File: config.mk
export PLATFORM = ihp-sg13g2
export DESIGN_NAME = ex_mem_stage_flat
export DESIGN_NICKNAME = d
export VERILOG_FILES = /design/src/rtl/ex_mem_stage_pkg.sv /design/src/rtl/ex_mem_stage_if.sv /design/src/rtl/mem_align_check.sv /design/src/rtl/ex_mem_stage.sv /design/src/flat_wrapper.sv
export SDC_FILE = /design/constraint.sdc
export NUM_CORES = 1
export LEC_CHECK = 0
export ABC_AREA = 1
export BUFFER_PORTS_ARGS = -buffer_cell sg13g2_buf_2
export CORE_ASPECT_RATIO = 1.25
export CORE_MARGIN = 20
export CORE_UTILIZATION = 44
export CTS_CLUSTER_DIAMETER = 30
export CTS_CLUSTER_SIZE = 8
export DETAILED_ROUTE_END_ITERATION = 12
export PLACE_DENSITY = 0.75
export SLEW_MARGIN = 0
export SYNTH_ARGS = -nofsm -noshare
export SYNTH_HDL_FRONTEND = slang
export SYNTH_SLANG_ARGS = --single-unit
File: constraint.sdc
create_clock -name i_clk -period 2.9 [get_ports i_clk]
set_clock_uncertainty 0.2 [all_clocks]
set_input_delay 0 -clock i_clk [delete_from_list [all_inputs] [get_ports i_clk]]
set_output_delay 0 -clock i_clk [all_outputs]
set_load 0.02 [all_outputs]
File: src/rtl/ex_mem_stage_pkg.sv
// Shared definitions for the EX->MEM stage: exception codes, memory access
// sizes, stage state encoding and the registered stage payload.
package ex_mem_stage_pkg;

  localparam logic [4:0] EXC_NONE = 5'd0;
  localparam logic [4:0] EXC_ADEL = 5'd4;
  localparam logic [4:0] EXC_ADES = 5'd5;
  localparam logic [4:0] EXC_OV   = 5'd12;

  // Size code 3 has no access of its own and is handled as a word.
  localparam logic [1:0] MEM_B = 2'd0;
  localparam logic [1:0] MEM_H = 2'd1;
  localparam logic [1:0] MEM_W = 2'd2;

  typedef enum logic {
    RUN      = 1'b0,
    EXC_PEND = 1'b1
  } state_t;

  typedef struct packed {
    logic        valid;
    logic [31:0] pc;
    logic [4:0]  rd;
    logic        reg_write;
    logic        mem_read;
    logic        mem_write;
    logic [1:0]  mem_size;
    logic [31:0] store_data;
    logic [31:0] result;
    logic        exc_valid;
    logic [4:0]  exc_code;
    logic [31:0] exc_epc;
  } stage_reg_t;

  function automatic logic addr_misaligned(input logic [1:0] addr,
                                           input logic [1:0] size);
    logic mis;
    case (size)
      MEM_B:   mis = 1'b0;
      MEM_H:   mis = addr[0];
      default: mis = (addr != 2'b00);
    endcase
    return mis;
  endfunction

endpackage

File: src/rtl/ex_mem_stage_if.sv
// Bundle between EX, hazard control and the EX->MEM stage, plus the MEM-side
// outputs and the forwarding source fed back to EX.
interface ex_mem_stage_if;

  // i_valid qualifies the whole EX bundle on the edge it is sampled. There is
  // no ready: back-pressure is i_stall, which freezes the stage, and i_flush
  // discards both the registered and the incoming instruction.
  logic        i_stall;
  logic        i_flush;
  logic        i_valid;
  logic [31:0] i_pc;
  logic [4:0]  i_rd;
  logic        i_reg_write;
  logic        i_mem_read;
  logic        i_mem_write;
  logic [1:0]  i_mem_size;
  logic [31:0] i_store_data;
  logic [31:0] i_alu_result;
  logic        i_alu_overflow;
  logic        i_alu_no_write_override;

  logic        o_valid;
  logic [31:0] o_pc;
  logic [4:0]  o_rd;
  logic        o_reg_write;
  logic        o_mem_read;
  logic        o_mem_write;
  logic [1:0]  o_mem_size;
  logic [31:0] o_store_data;
  logic [31:0] o_result;
  logic        o_exc_valid;
  logic [4:0]  o_exc_code;
  logic [31:0] o_exc_epc;
  logic        o_fwd_valid;
  logic [4:0]  o_fwd_rd;
  logic [31:0] o_fwd_data;

  modport master (
    output i_stall, i_flush, i_valid, i_pc, i_rd, i_reg_write, i_mem_read,
           i_mem_write, i_mem_size, i_store_data, i_alu_result,
           i_alu_overflow, i_alu_no_write_override,
    input  o_valid, o_pc, o_rd, o_reg_write, o_mem_read, o_mem_write,
           o_mem_size, o_store_data, o_result, o_exc_valid, o_exc_code,
           o_exc_epc, o_fwd_valid, o_fwd_rd, o_fwd_data
  );

  modport slave (
    input  i_stall, i_flush, i_valid, i_pc, i_rd, i_reg_write, i_mem_read,
           i_mem_write, i_mem_size, i_store_data, i_alu_result,
           i_alu_overflow, i_alu_no_write_override,
    output o_valid, o_pc, o_rd, o_reg_write, o_mem_read, o_mem_write,
           o_mem_size, o_store_data, o_result, o_exc_valid, o_exc_code,
           o_exc_epc, o_fwd_valid, o_fwd_rd, o_fwd_data
  );

endinterface

File: src/rtl/mem_align_check.sv
// Load/store address alignment check; yields AdEL for loads, AdES for stores.
module mem_align_check
  import ex_mem_stage_pkg::*;
#(
  parameter bit ALIGN_CHECK = 1'b1
) (
  input  logic [1:0] addr,
  input  logic [1:0] size,
  input  logic       rd,
  input  logic       wr,
  output logic       mis,
  output logic [4:0] code
);

  always_comb begin
    mis  = ALIGN_CHECK && (rd || wr) && addr_misaligned(addr, size);
    code = EXC_NONE;
    if (mis) begin
      code = rd ? EXC_ADEL : EXC_ADES;
    end
  end

endmodule

File: src/rtl/ex_mem_stage.sv
// EX->MEM pipeline register: turns overflow and misaligned accesses into
// precise exceptions, gates GPR/memory writes and sources EX forwarding.
module ex_mem_stage
  import ex_mem_stage_pkg::*;
#(
  parameter bit ALIGN_CHECK = 1'b1
) (
  input  logic           i_clk,
  input  logic           i_rst,
  ex_mem_stage_if.slave  bus,
  output state_t         o_state
);

  state_t     state_q, state_nxt;
  stage_reg_t reg_q, reg_nxt;

  logic       mis;
  logic [4:0] align_code;
  logic       exc;
  logic [4:0] exc_code;

  mem_align_check #(
    .ALIGN_CHECK(ALIGN_CHECK)
  ) u_align (
    .addr (bus.i_alu_result[1:0]),
    .size (bus.i_mem_size),
    .rd   (bus.i_mem_read),
    .wr   (bus.i_mem_write),
    .mis  (mis),
    .code (align_code)
  );

  // Overflow outranks any alignment fault on the same instruction.
  always_comb begin
    exc      = bus.i_alu_overflow | mis;
    exc_code = bus.i_alu_overflow ? EXC_OV : align_code;
  end

  always_comb begin
    state_nxt = state_q;
    reg_nxt   = reg_q;
    if (bus.i_flush) begin
      reg_nxt   = '0;
      state_nxt = RUN;
    end else if (!bus.i_stall) begin
      // Anything not accepted below leaves a fully cleared bubble.
      reg_nxt = '0;
      if (state_q == RUN && bus.i_valid) begin
        reg_nxt.valid      = 1'b1;
        reg_nxt.pc         = bus.i_pc;
        reg_nxt.rd         = bus.i_rd;
        reg_nxt.mem_size   = bus.i_mem_size;
        reg_nxt.store_data = bus.i_store_data;
        reg_nxt.result     = bus.i_alu_result;
        reg_nxt.reg_write  = bus.i_reg_write & bus.i_alu_no_write_override
                             & ~exc & (bus.i_rd != 5'd0);
        reg_nxt.mem_read   = bus.i_mem_read & ~exc;
        reg_nxt.mem_write  = bus.i_mem_write & ~exc;
        if (exc) begin
          reg_nxt.exc_valid = 1'b1;
          reg_nxt.exc_code  = exc_code;
          reg_nxt.exc_epc   = bus.i_pc;
          state_nxt         = EXC_PEND;
        end
      end
    end
  end

  always_ff @(posedge i_clk or posedge i_rst) begin
    if (i_rst) begin
      state_q <= RUN;
    end else begin
      state_q <= state_nxt;
    end
  end

  always_ff @(posedge i_clk or posedge i_rst) begin
    if (i_rst) begin
      reg_q <= '0;
    end else begin
      reg_q <= reg_nxt;
    end
  end

  assign o_state          = state_q;
  assign bus.o_valid      = reg_q.valid;
  assign bus.o_pc         = reg_q.pc;
  assign bus.o_rd         = reg_q.rd;
  assign bus.o_reg_write  = reg_q.reg_write;
  assign bus.o_mem_read   = reg_q.mem_read;
  assign bus.o_mem_write  = reg_q.mem_write;
  assign bus.o_mem_size   = reg_q.mem_size;
  assign bus.o_store_data = reg_q.store_data;
  assign bus.o_result     = reg_q.result;
  assign bus.o_exc_valid  = reg_q.exc_valid;
  assign bus.o_exc_code   = reg_q.exc_code;
  assign bus.o_exc_epc    = reg_q.exc_epc;

  // A load's result is an address, not the value headed for rd.
  assign bus.o_fwd_valid  = reg_q.valid & reg_q.reg_write & ~reg_q.mem_read;
  assign bus.o_fwd_rd     = reg_q.rd;
  assign bus.o_fwd_data   = reg_q.result;

endmodule
File: src/flat_wrapper.sv
// flat-port wrapper written by rule: the top's interface ports become plain ports
module ex_mem_stage_flat import ex_mem_stage_pkg::*;
#(
  parameter bit ALIGN_CHECK = 1'b1
)
  (i_clk, i_rst, o_state, bus_i_stall, bus_i_flush, bus_i_valid, bus_i_pc, bus_i_rd, bus_i_reg_write, bus_i_mem_read, bus_i_mem_write, bus_i_mem_size, bus_i_store_data, bus_i_alu_result, bus_i_alu_overflow, bus_i_alu_no_write_override, bus_o_valid, bus_o_pc, bus_o_rd, bus_o_reg_write, bus_o_mem_read, bus_o_mem_write, bus_o_mem_size, bus_o_store_data, bus_o_result, bus_o_exc_valid, bus_o_exc_code, bus_o_exc_epc, bus_o_fwd_valid, bus_o_fwd_rd, bus_o_fwd_data);
  ex_mem_stage_if bus_i ();
  input  logic i_clk;
  input  logic i_rst;
  output state_t o_state;
  input wire logic [$bits(bus_i.i_stall)-1:0] bus_i_stall;
  input wire logic [$bits(bus_i.i_flush)-1:0] bus_i_flush;
  input wire logic [$bits(bus_i.i_valid)-1:0] bus_i_valid;
  input wire logic [$bits(bus_i.i_pc)-1:0] bus_i_pc;
  input wire logic [$bits(bus_i.i_rd)-1:0] bus_i_rd;
  input wire logic [$bits(bus_i.i_reg_write)-1:0] bus_i_reg_write;
  input wire logic [$bits(bus_i.i_mem_read)-1:0] bus_i_mem_read;
  input wire logic [$bits(bus_i.i_mem_write)-1:0] bus_i_mem_write;
  input wire logic [$bits(bus_i.i_mem_size)-1:0] bus_i_mem_size;
  input wire logic [$bits(bus_i.i_store_data)-1:0] bus_i_store_data;
  input wire logic [$bits(bus_i.i_alu_result)-1:0] bus_i_alu_result;
  input wire logic [$bits(bus_i.i_alu_overflow)-1:0] bus_i_alu_overflow;
  input wire logic [$bits(bus_i.i_alu_no_write_override)-1:0] bus_i_alu_no_write_override;
  output wire logic [$bits(bus_i.o_valid)-1:0] bus_o_valid;
  output wire logic [$bits(bus_i.o_pc)-1:0] bus_o_pc;
  output wire logic [$bits(bus_i.o_rd)-1:0] bus_o_rd;
  output wire logic [$bits(bus_i.o_reg_write)-1:0] bus_o_reg_write;
  output wire logic [$bits(bus_i.o_mem_read)-1:0] bus_o_mem_read;
  output wire logic [$bits(bus_i.o_mem_write)-1:0] bus_o_mem_write;
  output wire logic [$bits(bus_i.o_mem_size)-1:0] bus_o_mem_size;
  output wire logic [$bits(bus_i.o_store_data)-1:0] bus_o_store_data;
  output wire logic [$bits(bus_i.o_result)-1:0] bus_o_result;
  output wire logic [$bits(bus_i.o_exc_valid)-1:0] bus_o_exc_valid;
  output wire logic [$bits(bus_i.o_exc_code)-1:0] bus_o_exc_code;
  output wire logic [$bits(bus_i.o_exc_epc)-1:0] bus_o_exc_epc;
  output wire logic [$bits(bus_i.o_fwd_valid)-1:0] bus_o_fwd_valid;
  output wire logic [$bits(bus_i.o_fwd_rd)-1:0] bus_o_fwd_rd;
  output wire logic [$bits(bus_i.o_fwd_data)-1:0] bus_o_fwd_data;
  assign bus_i.i_stall = bus_i_stall;
  assign bus_i.i_flush = bus_i_flush;
  assign bus_i.i_valid = bus_i_valid;
  assign bus_i.i_pc = bus_i_pc;
  assign bus_i.i_rd = bus_i_rd;
  assign bus_i.i_reg_write = bus_i_reg_write;
  assign bus_i.i_mem_read = bus_i_mem_read;
  assign bus_i.i_mem_write = bus_i_mem_write;
  assign bus_i.i_mem_size = bus_i_mem_size;
  assign bus_i.i_store_data = bus_i_store_data;
  assign bus_i.i_alu_result = bus_i_alu_result;
  assign bus_i.i_alu_overflow = bus_i_alu_overflow;
  assign bus_i.i_alu_no_write_override = bus_i_alu_no_write_override;
  assign bus_o_valid = bus_i.o_valid;
  assign bus_o_pc = bus_i.o_pc;
  assign bus_o_rd = bus_i.o_rd;
  assign bus_o_reg_write = bus_i.o_reg_write;
  assign bus_o_mem_read = bus_i.o_mem_read;
  assign bus_o_mem_write = bus_i.o_mem_write;
  assign bus_o_mem_size = bus_i.o_mem_size;
  assign bus_o_store_data = bus_i.o_store_data;
  assign bus_o_result = bus_i.o_result;
  assign bus_o_exc_valid = bus_i.o_exc_valid;
  assign bus_o_exc_code = bus_i.o_exc_code;
  assign bus_o_exc_epc = bus_i.o_exc_epc;
  assign bus_o_fwd_valid = bus_i.o_fwd_valid;
  assign bus_o_fwd_rd = bus_i.o_fwd_rd;
  assign bus_o_fwd_data = bus_i.o_fwd_data;
  ex_mem_stage #(.ALIGN_CHECK(ALIGN_CHECK)) u_core (.i_clk(i_clk), .i_rst(i_rst), .bus(bus_i), .o_state(o_state));
endmodule
File: ihp-sg13g2_excerpts/config.mk
# Some lines of ihp-sg13g2/config.mk
# A value set with ?= is a default, which the design's own settings replace.
export DONT_USE_CELLS += \
sg13g2_lgcp_1 \
sg13g2_sighold \
sg13g2_slgcp_1 \
sg13g2_dfrbp_2
export IO_PLACER_V ?= Metal2
export IO_PLACER_H ?= Metal3
export MIN_ROUTING_LAYER    ?= Metal2
export MAX_ROUTING_LAYER    ?= Metal5
File: ihp-sg13g2_excerpts/tech.lef
# Some lines of ihp-sg13g2/lef/sg13g2_tech.lef
LAYER Metal1
  TYPE ROUTING ;
  DIRECTION HORIZONTAL ;
  PITCH 0.42 ;
  WIDTH 0.16 ;
END Metal1
LAYER Metal2
  TYPE ROUTING ;
  DIRECTION VERTICAL ;
  PITCH 0.48 ;
  WIDTH 0.20 ;
END Metal2
LAYER Metal3
  TYPE ROUTING ;
  DIRECTION HORIZONTAL ;
  PITCH 0.42 ;
  WIDTH 0.20 ;
END Metal3
LAYER Metal4
  TYPE ROUTING ;
  DIRECTION VERTICAL ;
  PITCH 0.48 ;
  WIDTH 0.20 ;
END Metal4
LAYER Metal5
  TYPE ROUTING ;
  DIRECTION HORIZONTAL ;
  PITCH 0.42 ;
  WIDTH 0.20 ;
END Metal5
# Some lines of ihp-sg13g2/lef/sg13g2_stdcell.lef
SITE CoreSite
  CLASS CORE ;
  SIZE 0.48 BY 3.78 ;
END CoreSite
File: ihp-sg13g2_excerpts/setRC.tcl
# Some lines of ihp-sg13g2/setRC.tcl
# kohm/um and pF/um, for estimates until the routed wires are extracted.
set_layer_rc -layer Metal2 -resistance 2.53519E-03 -capacitance 1.69121E-04
set_layer_rc -layer Metal3 -resistance 1.54329E-03 -capacitance 1.82832E-04
set_layer_rc -layer Metal4 -resistance 6.31424E-04 -capacitance 1.66454E-04
set_layer_rc -layer Metal5 -resistance 6.84051E-04 -capacitance 8.57431E-05
set_wire_rc -signal -resistance 2.07259E-03 -capacitance 1.73072E-04
set_wire_rc -clock -resistance 2.48603E-03 -capacitance 1.44812E-04
File: ihp-sg13g2_excerpts/cells.lib
/* Excerpt of the cell library that the flow read, with its values unchanged. It holds, for a
   selection of cell families, the type with the most total area after synthesis of run 1. Some
   cells of the worst setup path after layout of run 1 are included. Some of that path's arcs have
   their delay table, with only the index points near the path's slews and loads. Further tables are
   examples, with their first few index points only. Other cells, attributes and tables are omitted.
   */
/* ihp-sg13g2/lib/sg13g2_stdcell_typ_1p20V_25C.lib */
library (sg13g2_stdcell_typ_1p20V_25C) {
  delay_model : table_lookup;
  capacitive_load_unit (1,pf);
  leakage_power_unit : "1pW";
  time_unit : "1ns";
  voltage_unit : "1V";
  nom_temperature : 25;
  nom_voltage : 1.2;
  operating_conditions (sg13g2_stdcell_typ_1p20V_25C) {
    process : 1;
    temperature : 25;
    voltage : 1.2;
  }
  power_lut_template (POWER_7x7ds1) {
    variable_1 : input_transition_time;
    variable_2 : total_output_net_capacitance;
  }
  lu_table_template (TIMING_DELAY_7x7ds1) {
    variable_1 : input_net_transition;
    variable_2 : total_output_net_capacitance;
  }
  power_lut_template (passive_POWER_7x1ds1) {
    variable_1 : input_transition_time;
  }
  cell (sg13g2_buf_1) {
    area : 7.2576;
    cell_leakage_power : 110.317;
    pin (X) {
      direction : "output";
      function : "A";
      max_capacitance : 0.3;
    }
    pin (A) {
      direction : "input";
      capacitance : 0.00226339;
      rise_capacitance : 0.00229273;
      fall_capacitance : 0.00223405;
    }
  }
  cell (sg13g2_dfrbpq_1) {
    area : 48.9888;
    cell_leakage_power : 510.516;
    pin (Q) {
      direction : "output";
      function : "IQ";
      max_capacitance : 0.3;
      timing () {
        related_pin : "CLK";
        timing_sense : non_unate;
        timing_type : rising_edge;
        cell_fall (TIMING_DELAY_7x7ds1) {
          index_1 ("0.0186, 0.0966");
          index_2 ("0.001, 0.0234, 0.039");
          values ( \
            "0.154285, 0.209118, 0.243731", \
            "0.191894, 0.246853, 0.281603" \
          );
        }
      }
    }
    pin (CLK) {
      direction : "input";
      capacitance : 0.00276968;
      rise_capacitance : 0.00296935;
      fall_capacitance : 0.00253673;
      internal_power () {
        rise_power (passive_POWER_7x1ds1) {
          index_1 ("0.0186, 0.0966");
          values ( \
            "0.0110468, 0.0106605" \
          );
        }
      }
    }
    pin (D) {
      direction : "input";
      capacitance : 0.00141962;
      rise_capacitance : 0.00140953;
      fall_capacitance : 0.00142972;
    }
    pin (RESET_B) {
      direction : "input";
      capacitance : 0.00508666;
      rise_capacitance : 0.00509659;
      fall_capacitance : 0.00507838;
    }
    ff (IQ,IQN) {
      clear : "RESET_B'";
      clocked_on : "CLK";
      next_state : "D";
    }
  }
  cell (sg13g2_dlygate4sd3_1) {
    area : 16.3296;
    pin (X) {
      direction : "output";
      function : "A";
      max_capacitance : 0.3;
      timing () {
        related_pin : "A";
        timing_sense : positive_unate;
        timing_type : combinational;
        cell_rise (TIMING_DELAY_7x7ds1) {
          index_1 ("0.0966, 0.174, 0.3294");
          index_2 ("0.001, 0.0234, 0.039");
          values ( \
            "0.385669, 0.463611, 0.508373", \
            "0.415674, 0.493533, 0.53849", \
            "0.461351, 0.539393, 0.584227" \
          );
        }
      }
    }
    pin (A) {
      direction : "input";
      capacitance : 0.00150175;
      rise_capacitance : 0.00148316;
      fall_capacitance : 0.00152035;
    }
  }
  cell (sg13g2_inv_1) {
    area : 5.4432;
    cell_leakage_power : 63.0032;
    pin (Y) {
      direction : "output";
      function : "!(A)";
      max_capacitance : 0.3;
    }
    pin (A) {
      direction : "input";
      capacitance : 0.00286745;
      rise_capacitance : 0.0029192;
      fall_capacitance : 0.00281571;
    }
  }
  cell (sg13g2_inv_4) {
    area : 10.8864;
    pin (Y) {
      direction : "output";
      function : "!(A)";
      max_capacitance : 1.2;
      timing () {
        related_pin : "A";
        timing_sense : negative_unate;
        timing_type : combinational;
        cell_rise (TIMING_DELAY_7x7ds1) {
          index_1 ("0.0186, 0.0966");
          index_2 ("0.001, 0.0936");
          values ( \
            "0.01671, 0.0844096", \
            "0.031066, 0.126824" \
          );
        }
      }
    }
    pin (A) {
      direction : "input";
      capacitance : 0.0112211;
      rise_capacitance : 0.0114223;
      fall_capacitance : 0.0110198;
    }
  }
  cell (sg13g2_nand2_1) {
    area : 7.2576;
    cell_leakage_power : 81.2456;
    pin (Y) {
      direction : "output";
      function : "!(A*B)";
      max_capacitance : 0.3;
    }
    pin (A) {
      direction : "input";
      capacitance : 0.00288593;
      rise_capacitance : 0.00292764;
      fall_capacitance : 0.00284422;
    }
    pin (B) {
      direction : "input";
      capacitance : 0.00297812;
      rise_capacitance : 0.00309603;
      fall_capacitance : 0.0028602;
    }
  }
  cell (sg13g2_nor3_2) {
    area : 16.3296;
    pin (Y) {
      direction : "output";
      function : "!(A+B+C)";
      max_capacitance : 0.6;
      timing () {
        related_pin : "C";
        timing_sense : negative_unate;
        timing_type : combinational;
        cell_rise (TIMING_DELAY_7x7ds1) {
          index_1 ("0.0186, 0.0966, 0.174");
          index_2 ("0.001, 0.0468");
          values ( \
            "0.0462979, 0.253526", \
            "0.0695274, 0.282839", \
            "0.0837911, 0.313448" \
          );
        }
      }
    }
    pin (A) {
      direction : "input";
      capacitance : 0.00575969;
      rise_capacitance : 0.00569391;
      fall_capacitance : 0.00582547;
    }
    pin (B) {
      direction : "input";
      capacitance : 0.0057518;
      rise_capacitance : 0.00575015;
      fall_capacitance : 0.00575344;
    }
    pin (C) {
      direction : "input";
      capacitance : 0.00557185;
      rise_capacitance : 0.00574315;
      fall_capacitance : 0.00540054;
    }
  }
  cell (sg13g2_o21ai_1) {
    area : 9.072;
    cell_leakage_power : 126.64;
    pin (Y) {
      direction : "output";
      function : "!((A1+A2)*B1)";
      max_capacitance : 0.3;
      internal_power () {
        related_pin : "B1";
        rise_power (POWER_7x7ds1) {
          index_1 ("0.0186, 0.0966, 0.174");
          index_2 ("0.001, 0.0234, 0.039");
          values ( \
            "0.00172614, 0.00224959, 0.00224182", \
            "0.00156982, 0.00200902, 0.00204874", \
            "0.00172095, 0.00186158, 0.00200056" \
          );
        }
      }
    }
    pin (A1) {
      direction : "input";
      capacitance : 0.00337155;
      rise_capacitance : 0.00346418;
      fall_capacitance : 0.00327892;
    }
    pin (A2) {
      direction : "input";
      capacitance : 0.0033406;
      rise_capacitance : 0.00352754;
      fall_capacitance : 0.00315366;
    }
    pin (B1) {
      direction : "input";
      capacitance : 0.00320963;
      rise_capacitance : 0.00329962;
      fall_capacitance : 0.00311964;
    }
  }
}
# Word-level counts from Yosys, hierarchy flattened
# Cells that the tools add are included.
[op_classes]
muxes = 12
reduce_logical = 9
eq_ne = 2
bitwise = 11
[ops]
columns = ["operator", "n"]
rows = [
  ["two-way mux 145 bit", 3],
  ["two-way mux 38 bit", 1],
  ["AND 1 bit", 7],
  ["nonzero test 2 bit", 3],
  ["two-way mux 1 bit", 5],
  ["nonzero test 5 bit", 1],
  ["two-way mux 4 bit", 1],
  ["two-way mux 3 bit", 1],
  ["NOT 1 bit", 3],
  ["AND reduction 3 bit", 1],
  ["equality test 2 x 1 -> 1 bit, second input constant", 1],
  ["logical AND 1 bit", 2],
  ["zero test 2 bit", 1],
  ["inequality test 2 x 1 -> 1 bit, second input constant", 1],
  ["case mux 1 bit (2 select lines)", 1],
  ["logical OR 1 bit", 1],
  ["bitwise OR 1 bit", 1],
]
[totals]
reg_bits = 146
elab_cells = 47
inputBits = 113
out_inout_bits = 184

# Longest topological paths before layout
# Gate-level depths: netlist of run 1.
[logic_depth]
word_depth = 10
ltp_mapped = 8
depth_no_buf = 7

# Cells and area by module
# Synthesis of run 1 repeated with hierarchy kept, for this count alone.
[unflattened]
cells_unflattened = 692
area_unflattened_um2 = 11595.8
[by_module_without_submodules]
columns = ["mod", "n_inst", "area_per_inst_um2", "seq_area_each_um2", "cells_per_inst"]
rows = [
  ["ex_mem_stage", 1, 11472.5, 7152.4, 678],
  ["mem_align_check", 1, 123.4, 0.0, 14],
]

# Worst setup path before layout of run 1
# OpenSTA, ideal clock, no wires.
[synth_path]
kind = "register to register"
start = "register u_core.state_q (netlist: u_core.o_state)"
end = "register u_core.reg_q, in the netlist u_core.bus.o_mem_size[0]"
period_less_slack_ps = 1088
path_stages_with_launch = 9
path_buffers = 3
setup_time_ps = 130
arrival_time_ps = 758
t_required_ps = 2570
slack_ps = 1812
path_cell_list = "dfrbpq_1 > inv_4 > nand2_2 > nor3_2 > buf_8 > buf_16 > buf_16 > nand2_2 > o21ai_1"
[synth_between]
elab_chain_cells = 5
[synth_lines]
columns = ["element", "line", "source"]
rows = [
  ["start: declaration", "ex_mem_stage.sv:14", "state_t state_q, state_nxt;"],
  ["start signal: assignment", "ex_mem_stage.sv:73", "state_q <= state_nxt;"],
  ["NOT 1 bit", "ex_mem_stage.sv:48", "if (state_q == RUN && bus.i_valid) begin"],
  ["logical AND 1 bit", "ex_mem_stage.sv:48", ""],
  ["two-way mux 145 bit", "ex_mem_stage.sv:48", ""],
  ["two-way mux 145 bit", "ex_mem_stage.sv:45", "end else if (!bus.i_stall) begin"],
  ["two-way mux 145 bit", "ex_mem_stage.sv:42", "if (bus.i_flush) begin"],
  ["end signal: assignment", "ex_mem_stage.sv:81", "reg_q <= reg_nxt;"],
  ["end: declaration", "ex_mem_stage.sv:15", "stage_reg_t reg_q, reg_nxt;"],
]
# Every way passes these cells. The select of a mux whose other input is x is not followed.
# A chain may end at the register's enable or synchronous reset.

# Final worst setup path of run 1
[layout_path]
start = "register u_core.state_q (netlist: u_core.o_state)"
end = "register u_core.reg_q, in the netlist u_core.bus.o_pc[15]"
# The elaborated chain is that of the path after synthesis.

# Use of the excerpt's cells after synthesis of run 1
[synth_cells_by_type]
columns = ["lib_cell", "n", "area_um2"]
rows = [
  ["dfrbpq_1", 143, 7005.4],
  ["o21ai_1", 140, 1270.1],
  ["nand2_1", 110, 798.3],
  ["inv_1", 109, 593.3],
  ["buf_1", 52, 377.4],
  ["inv_4", 2, 21.8],
  ["nor3_2", 1, 16.3],
  ["other types (13)", 79, 1077.8],
  ["all cells", 636, 11160.4],
]

# Cell delays on the worst setup path of the routed design of run 1
# Loads are pin plus wire capacitance. Wire resistance can move a delay away from a plain table lookup.
[layout_launch]
kind = "register to register"
launch_clock_arrival_ns = 0.3620
[layout_arcs]
columns = ["lib_cell", "arc", "edges", "input_wire_delay_ns", "input_transition_ns", "output_load_pF", "cell_delay_ns"]
rows = [
  ["dfrbpq_1", "CLK -> Q", "rise -> fall", 0.0000, 0.0267, 0.0175, 0.1985],
  ["inv_4", "A -> Y", "fall -> rise", 0.0002, 0.0616, 0.0115, 0.0340],
  ["nand2_2", "A -> Y", "rise -> fall", 0.0001, 0.0264, 0.0110, 0.0523],
  ["nor3_2", "C -> Y", "fall -> rise", 0.0001, 0.0446, 0.0233, 0.1559],
  ["dlygate4sd3_1", "A -> X", "rise -> rise", 0.0002, 0.1760, 0.0173, 0.4729],
  ["buf_1", "A -> X", "rise -> rise", 0.0002, 0.0886, 0.0482, 0.2141],
  ["nand2_2", "A -> Y", "rise -> fall", 0.0010, 0.2010, 0.0031, 0.0703],
  ["dlygate4sd3_1", "A -> X", "fall -> fall", 0.0000, 0.0513, 0.0122, 0.4158],
  ["o21ai_1", "B1 -> Y", "fall -> rise", 0.0003, 0.0645, 0.0076, 0.0663],
  ["dlygate4sd3_1", "A -> X", "rise -> rise", 0.0001, 0.1158, 0.0053, 0.4080],
]
[layout_path_end]
arrival_time_ns = 2.4523
t_required_ns = 2.9405
slack_ns = 0.4882

==> flow_summary.ini, run 1 <==
[floorplan]
tapCellCount = 0
num_io_pins = 297
rows = 46
fp.dieH_um = 218.1
dieArea_um2 = 39790
initial_core_util_pct = 45.17
coreArea_um2 = 24700
die_w_um = 182.5

[critical_path]
crit_fanout = 6
critPathKind = flip-flop to flip-flop
crit_arrival_ns = 2.45
setup.worst_path.end_class = flip-flop
worstPathRequired_ns = 2.94
startpoint = u_core.o_state
timing.rr.start = u_core.o_state
startpoint_type = flip-flop
r2r_setup_slack_ns = 0.49

[clock_tree]
cts_tree = done
clkSlewWorstSetupHoldPaths_ns = 0.03
cts_resized = 0
clkLatencyLatePin_ns = 0.36
clockRootBuffer = buf_8
cts_max_level = 5
clockBufferDepth = 3
cts.sinks = 143
cts_setup_buffers = 0
cts_made_buffers = 49

[yosys]
synthesis.area_um2 = 11160
synth_ff_type = dfrbpq_1
syn_inst = 636
synth-seq-area-share_pct = 62.77
yosysTopAreaCellShare_pct = 62.77
synthTopCellsByArea = dfrbpq_1 63%, o21ai_1 11%, nand2_1 7.2%
synth_cell_types = 20
synth_commonest_cells = 143 x dfrbpq_1, 140 x o21ai_1, 110 x nand2_1
yosysTopAreaCell = dfrbpq_1
synth.avg_cell_area_um2 = 17.55
ys_warn_count = 1
synth_seq_cells = 143
yosysMostFrequentCell = dfrbpq_1

[timing]
fin_crit_ns = 2.412
tns_ns = 0
report.final.hold_viol_count = 2
finalSetupViolCount = 0
rsz0062_at_grt = false
fmax_ghz = 0.4146
slew_violations = 0
drv_fanout = 1
relSlewSlack_pct = 88.79
worst_slack_ns = 0.4882
period_share_pct = 83.16
worst_pin_slew_ns = 0.2812
fin_hold_ws_ns = -0.002394

[layout]
syn_to_final_growth_pct = 71.09
fillCellCount = 842
drive_gt1_share_pct = 31.72
multi_input_area_um2 = 2703
diodes = 0
layout.nets = 1339
regArea_um2 = 7005
utilization_pct = 77.29

[grt]
grt_pass1_vias = 6687
grt_overflow = 0
grt_pass1_wl_um = 53420
grt_use_total_pct = 12.02
grt_max_degree = 17
antenna_found_initial = 0

[route]
wl_um = 39470
antenna_left = 0
viasPerCell = 5.667
drt-wirelength-per-cell_um = 31.86
dr.first_iter.drc_count = 553
dr.pass1.iters = 4
metal2_length_um = 20950
dr_wl_metal4_um = 2960
drc_errors = 0
metal3WireLength_um = 15570
dr_total_vias = 7021

[place]
place_congestion = 0.6216
dp_hpwl_um = 22350
pre_cts_slack_ns = 1.300
io_buffer_count = 294

[status]
violations = hold timing, fanout limit
status = complete, but fails checks

[hold_path]
worst_hold_startpoint = bus_i_pc[1]
min_path_type = input port to flip-flop

[power_and_ir_drop]
total_leakage_power_nw = 585.8
ir_drop_v = 0.004643
power.density_nw_per_um2 = 299.6

[run]
maxCapViolCount = 0
-- final timing paths --
| path | endpoint | cells past startpoint |
|---|---|---|
| min in group asynchronous | u_core.bus.o_store_data[22] | 3 |
| max in group asynchronous | u_core.bus.o_fwd_data[16] | 6 |
| max | u_core.bus.o_pc[15] | 9 |
| min reg2reg | u_core.bus.o_exc_epc[17] | 2 |
| min | u_core.bus.o_pc[1] | 4 |
| max reg2reg | u_core.bus.o_pc[15] | 9 |
-- logic make-up after synthesis --
logic type,Yosys count,share of synthesized area (%)
compound gates,141,11.51
buf+inv,181,12.94
flops,143,62.77
other cells,1,0.06503
simple gates,170,12.71
-- flip-flops by register name, indices dropped and copies added (netlist names) --
name                     count
u_core.bus.o_fwd_rd          5
u_core.bus.o_mem_write       1
u_core.o_state               1
u_core.bus.o_mem_read        1
u_core.bus.o_store_data     32
u_core.bus.o_exc_code        3
u_core.bus.o_mem_size        2
u_core.bus.o_exc_epc        32
u_core.bus.o_pc             32
u_core.bus.o_fwd_data       32
u_core.bus.o_valid           1
u_core.bus.o_reg_write       1
-- repair_timing --
action / CTS / global route
endpoints found under the hold margin: 147 / 42
setup endpoints to repair: 0 / 0
hold buffers: 201 / 44
-- per-stage QoR --
step                instance area (um^2)  total power, mW  cells
floorplan                          11170            3.001    637
global placement                   13510            3.131    930
detailed placement                 13510            3.136    930
CTS                                18380            5.646   1195
global route                       19090            5.859   1239
finish                             19090            5.722   1239
-- layout by cell type (no fill, tap or decap), types with 2 or more instances in the layout --
| cell | Yosys | final |
|---|---|---|
| buf_1 | 52 | 67 |
| buf_16 | 4 | 16 |
| buf_2 | 3 | 295 |
| buf_8 | 10 | 33 |
| dfrbpq_1 | 143 | 143 |
| dlygate4sd3_1 | 0 | 245 |
| inv_1 | 109 | 124 |
| inv_4 | 2 | 2 |
| nand2_1 | 110 | 110 |
| nand2_2 | 43 | 43 |
| nand3_1 | 2 | 2 |
| nand4_1 | 2 | 2 |
| nor2_1 | 8 | 8 |
| nor2b_1 | 2 | 2 |
| o21ai_1 | 140 | 140 |
| tielo | 1 | 2 |
-- worst max-delay path, stage by stage (launching register included) --
cell,delay (ns)
dfrbpq_1,0.20
inv_4,0.03
nand2_2,0.05
nor3_2,0.16
dlygate4sd3_1,0.47
buf_1,0.21
nand2_2,0.07
dlygate4sd3_1,0.42
o21ai_1,0.07
dlygate4sd3_1,0.41
-- layer usage --
metal   vias up  track usage, %  part of all wire (%)
Metal3      396           17.08                    39
Metal1     3233               -                     -
Metal5        -               0                     0
Metal4        0          0.5504                   7.5
Metal2     3392           32.29                    53
-- cell type report --
class                      count  share of cell area (%)
sequential                   143                   36.69
timing repair buffer         607                   37.51
multi-input combinational    311                   14.16
clock buffer                  49                   7.877
tie                            2                 0.07602
clock inverter                15                  0.4276
inverter                     112                   3.259
-- power breakdown --
| part | switching (mW) | internal, mW |
|---|---|---|
| clock network | 0.738 | 1.65 |
| logic | 0.256 | 0.284 |
| registers | 0.0319 | 2.76 |
(Power assumes the default switching activity.)
==> inputs of run 2 (changes only) <==
Clock period 2.9 ns to 2.2 ns, I/O delays scaled along.
==> run 2 against run 1 <==
Against the previous run: the flow still finishes with violations (hold timing, fanout limit); die area stayed put; global-route usage is 0.37 points higher; combinational power is 33% higher; wire length is 2.7% higher; worst hold slack worse by 0.0016 ns; sequential share of layout area is 0.10 points lower; register-to-register slack worse by 0.39 ns; total power is 32% higher; first-iteration DRC count is 7.1% lower; final area is 0.29% higher; maximum frequency is 15% higher; via count is 2.5% higher; critical endpoint is now u_core.bus.o_exc_epc[11].
==> flow_summary.ini, run 2 (synthesis gave the netlist of run 1 again) <==
[timing]
report.final.hold_viol_count = 2
relSlewSlack_pct = 88.56
worst_pin_slew_ns = 0.2869
fmax_ghz = 0.4763
drv_fanout = 1
fin_crit_ns = 2.100
tns_ns = 0
slew_violations = 0
fin_hold_ws_ns = -0.003974
finalSetupViolCount = 0
period_share_pct = 95.44

[route]
dr.first_iter.drc_count = 514
drt-wirelength-per-cell_um = 32.58
antenna_left = 0
drc_errors = 0
wl_um = 40530
viasPerCell = 5.783
dr.pass1.iters = 5
dr_total_vias = 7194

[place]
io_buffer_count = 294
post_dp_cell_area_um2 = 13540
dp_hpwl_um = 22490
place_congestion = 0.6269

[critical_path]
cp_cell_sequence = inv_4 > nand2_2 > nor3_2 > buf_4 > buf_1 > nand2_2 > dlygate4sd3_1 > o21ai_1 > dlygate4sd3_1
cp_slowest_stage_delay_ns = 0.40
startpoint_type = flip-flop
setup.worst_path.end_class = flip-flop
r2r_setup_slack_ns = 0.10
r2r-end = u_core.bus.o_exc_epc[11]
crit_fanout = 7
worstPathRequired_ns = 2.25
crit_family = buffers and inverters
crit_buf_inv = 5
critPathKind = flip-flop to flip-flop
r2r_cells = 9
crit_arrival_ns = 2.15
cpMaxStageDelayCell = dlygate4sd3_1
timing.rr.start = u_core.o_state

[grt]
grt_use_total_pct = 12.39
grt_overflow = 0
grt_pass1_wl_um = 55200
antenna_found_initial = 0
grt_max_degree = 17
grt_pass1_vias = 6888

[clock_tree]
cts_tree = done
clockRootBuffer = buf_8
cts_max_level = 5
cts_made_buffers = 49
cts.sinks = 143
clkSlewWorstSetupHoldPaths_ns = 0.03
clockBufferDepth = 3
cts_resized = 0
clkLatencyLatePin_ns = 0.36

[layout]
layout.nets = 1344
final_cell_mix = 295 x buf_2, 246 x dlygate4sd3_1, 143 x dfrbpq_1, 140 x o21ai_1, 123 x inv_1
diodes = 0
syn_to_final_growth_pct = 71.58
drive_gt1_share_pct = 31.75
final_area_um2 = 19150
mostFrequentLayoutCell = buf_2

[power_and_ir_drop]
power.density_nw_per_um2 = 395.6
ir_drop_v = 0.006883
total_leakage_power_nw = 583.8
seqPwrFrac_pct = 48.6
p_clk_share_pct = 41.9
p_sw_mw = 1.383
swShare_pct = 18.26
internal_power_mw = 6.191
pwr-share-comb_pct = 9.5

[floorplan]
dieArea_um2 = 39790
initial_core_util_pct = 45.17
coreArea_um2 = 24700
num_io_pins = 297
fp.dieH_um = 218.1
die_w_um = 182.5
rows = 46
tapCellCount = 0

[hold_path]
min_path_type = input port to flip-flop
whs_path_depth = 4
worst_hold_startpoint = bus_i_pc[31]
min_to = u_core.bus.o_pc[31]

[status]
violations = hold timing, fanout limit
status = complete, but fails checks

[run]
maxCapViolCount = 0
==> run 2: area by class of cell <==
| type | count | area (um^2) |
|---|---|---|
| clock buffers | 49 | 1504 |
| clock inverters | 15 | 81.65 |
| fillers | 826 | 5556 |
| inverters | 112 | 624.2 |
| multi-input cells | 311 | 2703 |
| flip-flops and latches | 143 | 7005 |
| tie cells | 2 | 14.52 |
| repair buffers | 612 | 7216 |
==> run 2: timing repair <==
item | in CTS | in global routing
endpoints found under the hold margin | 170 | 79
setup endpoints to repair | 0 | 1
setup buffers | 0 | 1
hold buffers | 200 | 46
==> run 2: worst max-delay path by stage <==
stage	start	endpoint	slack, ns	cells past startpoint
floorplan	i_rst	u_core.bus.o_exc_code[0]	0.55	1
global placement	u_core.o_state	u_core.bus.o_exc_epc[5]	0.75	7
detailed placement	u_core.o_state	u_core.bus.o_exc_epc[5]	0.69	7
CTS	u_core.o_state	u_core.bus.o_pc[9]	0.15	9
global route	u_core.o_state	u_core.bus.o_exc_epc[19]	-0.001	9
finish	u_core.o_state	u_core.bus.o_exc_epc[11]	0.10	9
==> run 2: worst register-to-register path, delay by kind of cell, from the launching register on <==
family | cells | stage delay (ns)
compound gates | 1 | 0.11
flops | 1 | 0.19
buf+inv | 5 | 1.18
simple gates | 3 | 0.29
==> run 2: metal layers <==
metal   GRT usage, %  wire (um)  up-vias
Metal5             0         12        -
Metal4         1.056       3030        2
Metal3         17.87      16370      431
Metal2         32.46      21110     3506
Metal1             -          -     3255
==> run 2: power groups by stage <==
stage | Clock, mW | Sequential [mW] | Combinational [mW]
after floorplan | 0 | 3.76 | 0.184
after global placement | 0 | 3.70 | 0.426
after detailed placement | 0 | 3.71 | 0.431
after CTS | 3.13 | 3.68 | 0.629
after global routing | 3.30 | 3.69 | 0.758
final | 3.17 | 3.69 | 0.717
==> run 2: stage by stage <==
| step | hold slack [ns] | instances | worst slack, ns | power, mW | utilization, % |
|---|---|---|---|---|---|
| floorplan | -0.1189 | 637 | 0.5463 | 3.942 | - |
| global placement | -0.03819 | 933 | 0.7501 | 4.130 | 54.80 |
| detailed placement | -0.03459 | 933 | 0.6876 | 4.136 | 54.80 |
| CTS | -0.3967 | 1197 | 0.1498 | 7.433 | 74.44 |
| global route | -0.02012 | 1244 | -0.001337 | 7.747 | 77.51 |
| finish | -0.003974 | 1244 | 0.1003 | 7.575 | 77.51 |
==> inputs of run 3 (changes only) <==
Settings changed: SETUP_SLACK_MARGIN set to 0.3.
==> run 3 against run 2 <==
Against the previous run: critical endpoint is now u_core.bus.o_exc_epc[1]; wire length decreased by 1.7%; die area is the same; count of clock-buffer cells in the layout is the same; via count down 2.0%; global-route usage shrank 0.12 points; non-clock buffer count unchanged; worst hold slack gained 0.0013 ns; the run still ends with hold timing, fanout limit unresolved.
==> flow_summary.ini, run 3 (synthesis gave the netlist of run 1 again) <==
[status]
status = complete, but fails checks
violations = hold timing, fanout limit

[power_and_ir_drop]
p_sw_mw = 1.365
p_clk_share_pct = 41.8
power.density_nw_per_um2 = 394.6
pwr-share-comb_pct = 9.5
seqPwrFrac_pct = 48.7
swShare_pct = 18.05
total_leakage_power_nw = 586.2
ir_drop_v = 0.007136
internal_power_mw = 6.194

[timing]
drv_fanout = 1
rsz0062_at_grt = false
finalSetupViolCount = 0
fin_crit_ns = 1.825
fin_hold_ws_ns = -0.002666
relSlewSlack_pct = 89.96
tns_ns = 0
slew_violations = 0
report.final.hold_viol_count = 1
period_share_pct = 82.94
fmax_ghz = 0.5481
worst_pin_slew_ns = 0.2518

[critical_path]
worstPathRequired_ns = 2.24
setup.worst_path.end_class = flip-flop
crit_buf_inv = 5
cp_cell_sequence = inv_4 > nand2_2 > nor3_2 > buf_8 > buf_4 > buf_1 > nand2_2 > o21ai_1 > dlygate4sd3_1
startpoint_type = flip-flop
crit_fanout = 8
crit_path_frequent_cell = nand2_2
cp_slowest_stage_delay_ns = 0.40
critPathKind = flip-flop to flip-flop
r2r-end = u_core.bus.o_exc_epc[1]
r2r_cells = 9
r2r_setup_slack_ns = 0.38
cpMaxStageDelayCell = dlygate4sd3_1
crit_arrival_ns = 1.87
timing.rr.start = u_core.o_state
crit_family = buffers and inverters

[hold_path]
worst_hold_startpoint = bus_i_pc[29]
min_path_type = input port to flip-flop
min_to = u_core.bus.o_pc[29]
whs_path_depth = 4

[layout]
utilization_pct = 77.55
final_cell_mix = 296 x buf_2, 245 x dlygate4sd3_1, 143 x dfrbpq_1, 140 x o21ai_1, 123 x inv_1
drive_gt1_share_pct = 31.91
syn_to_final_growth_pct = 71.66
final_cells = 1244
mostFrequentLayoutCell = buf_2
layout.nets = 1344
diodes = 0

[route]
dr_total_vias = 7049
antenna_left = 0
drc_errors = 0
dr.pass1.iters = 5
dr.first_iter.drc_count = 544
viasPerCell = 5.666
drt-wirelength-per-cell_um = 32.03
wl_um = 39850

[clock_tree]
cts_tree = done
cts_made_buffers = 49
cts_max_level = 5
clkLatencyLatePin_ns = 0.36
clkSlewWorstSetupHoldPaths_ns = 0.03
cts.sinks = 143
clockBufferDepth = 3
clockRootBuffer = buf_8

[floorplan]
num_io_pins = 297
dieArea_um2 = 39790
tapCellCount = 0
initial_core_util_pct = 45.17
die_w_um = 182.5
fp.dieH_um = 218.1
coreArea_um2 = 24700
rows = 46

[grt]
grt_pass1_vias = 6895
grt_max_degree = 17
grt_pass1_wl_um = 54770
grt_overflow = 0
grt_use_total_pct = 12.27
antenna_found_initial = 0

[place]
io_buffer_count = 294
dp_hpwl_um = 22490
place_congestion = 0.6269
dp_cells = 933

[run]
maxCapViolCount = 0
==> run 3: cell type report <==
| cell class | count | area, um^2 |
|---|---|---|
| multi-input combinational | 311 | 2703 |
| sequential | 143 | 7005 |
| tie | 2 | 14.52 |
| inverter | 112 | 624.2 |
| clock buffer | 49 | 1504 |
| fill | 813 | 5547 |
| timing repair buffer | 612 | 7225 |
| clock inverter | 15 | 81.65 |
==> run 3: worst max path at each step <==
stage / startpoint / cells past startpoint / endpoint
after floorplan: i_rst / 1 / u_core.bus.o_exc_code[0]
after CTS: u_core.o_state / 8 / u_core.o_state
after global placement: u_core.o_state / 7 / u_core.bus.o_exc_epc[5]
after detailed placement: u_core.o_state / 7 / u_core.bus.o_exc_epc[5]
final: u_core.o_state / 9 / u_core.bus.o_exc_epc[1]
after global routing: bus_i_flush / 10 / u_core.bus.o_exc_epc[1]
==> run 3: routing by layer <==
layer | vias up | track usage (%) | routed length (um)
Metal1 | 3245 | - | -
Metal2 | 3438 | 32.40 | 21330
Metal3 | 358 | 17.79 | 16070
Metal4 | 8 | 0.6627 | 2394
Metal5 | - | 0 | 55
==> run 3: power groups by stage <==
stage               combinational, mW  clock (mW)  sequential (mW)
floorplan                       0.184           0             3.76
global placement                0.426           0             3.70
detailed placement              0.431           0             3.71
CTS                             0.632        3.13             3.68
global route                    0.760        3.28             3.69
finish                          0.718        3.16             3.68
==> run 3: worst min-delay path, cell delays in order <==
cell and delay, ns:
dlygate4sd3_1 0.36, buf_2 0.08, nand2_2 0.04, o21ai_1 0.05
==> run 3: timing repair <==
action	in CTS	in global routing
setup endpoints to repair	0	7
setup buffers	0	2
gates resized for setup	0	1
hold endpoints to repair	170	80
hold buffers	202	43
==> run 3: metrics by stage <==
step	area, um^2	power, mW	hold slack [ns]	worst slack (ns)
after floorplan	11170	3.942	-0.1189	0.5463
after global placement	13540	4.130	-0.03819	0.7501
after detailed placement	13540	4.136	-0.03459	0.6876
after CTS	18420	7.436	-0.3963	0.3636
after global routing	19160	7.728	-0.006636	0.2759
final	19160	7.559	-0.002666	0.3754
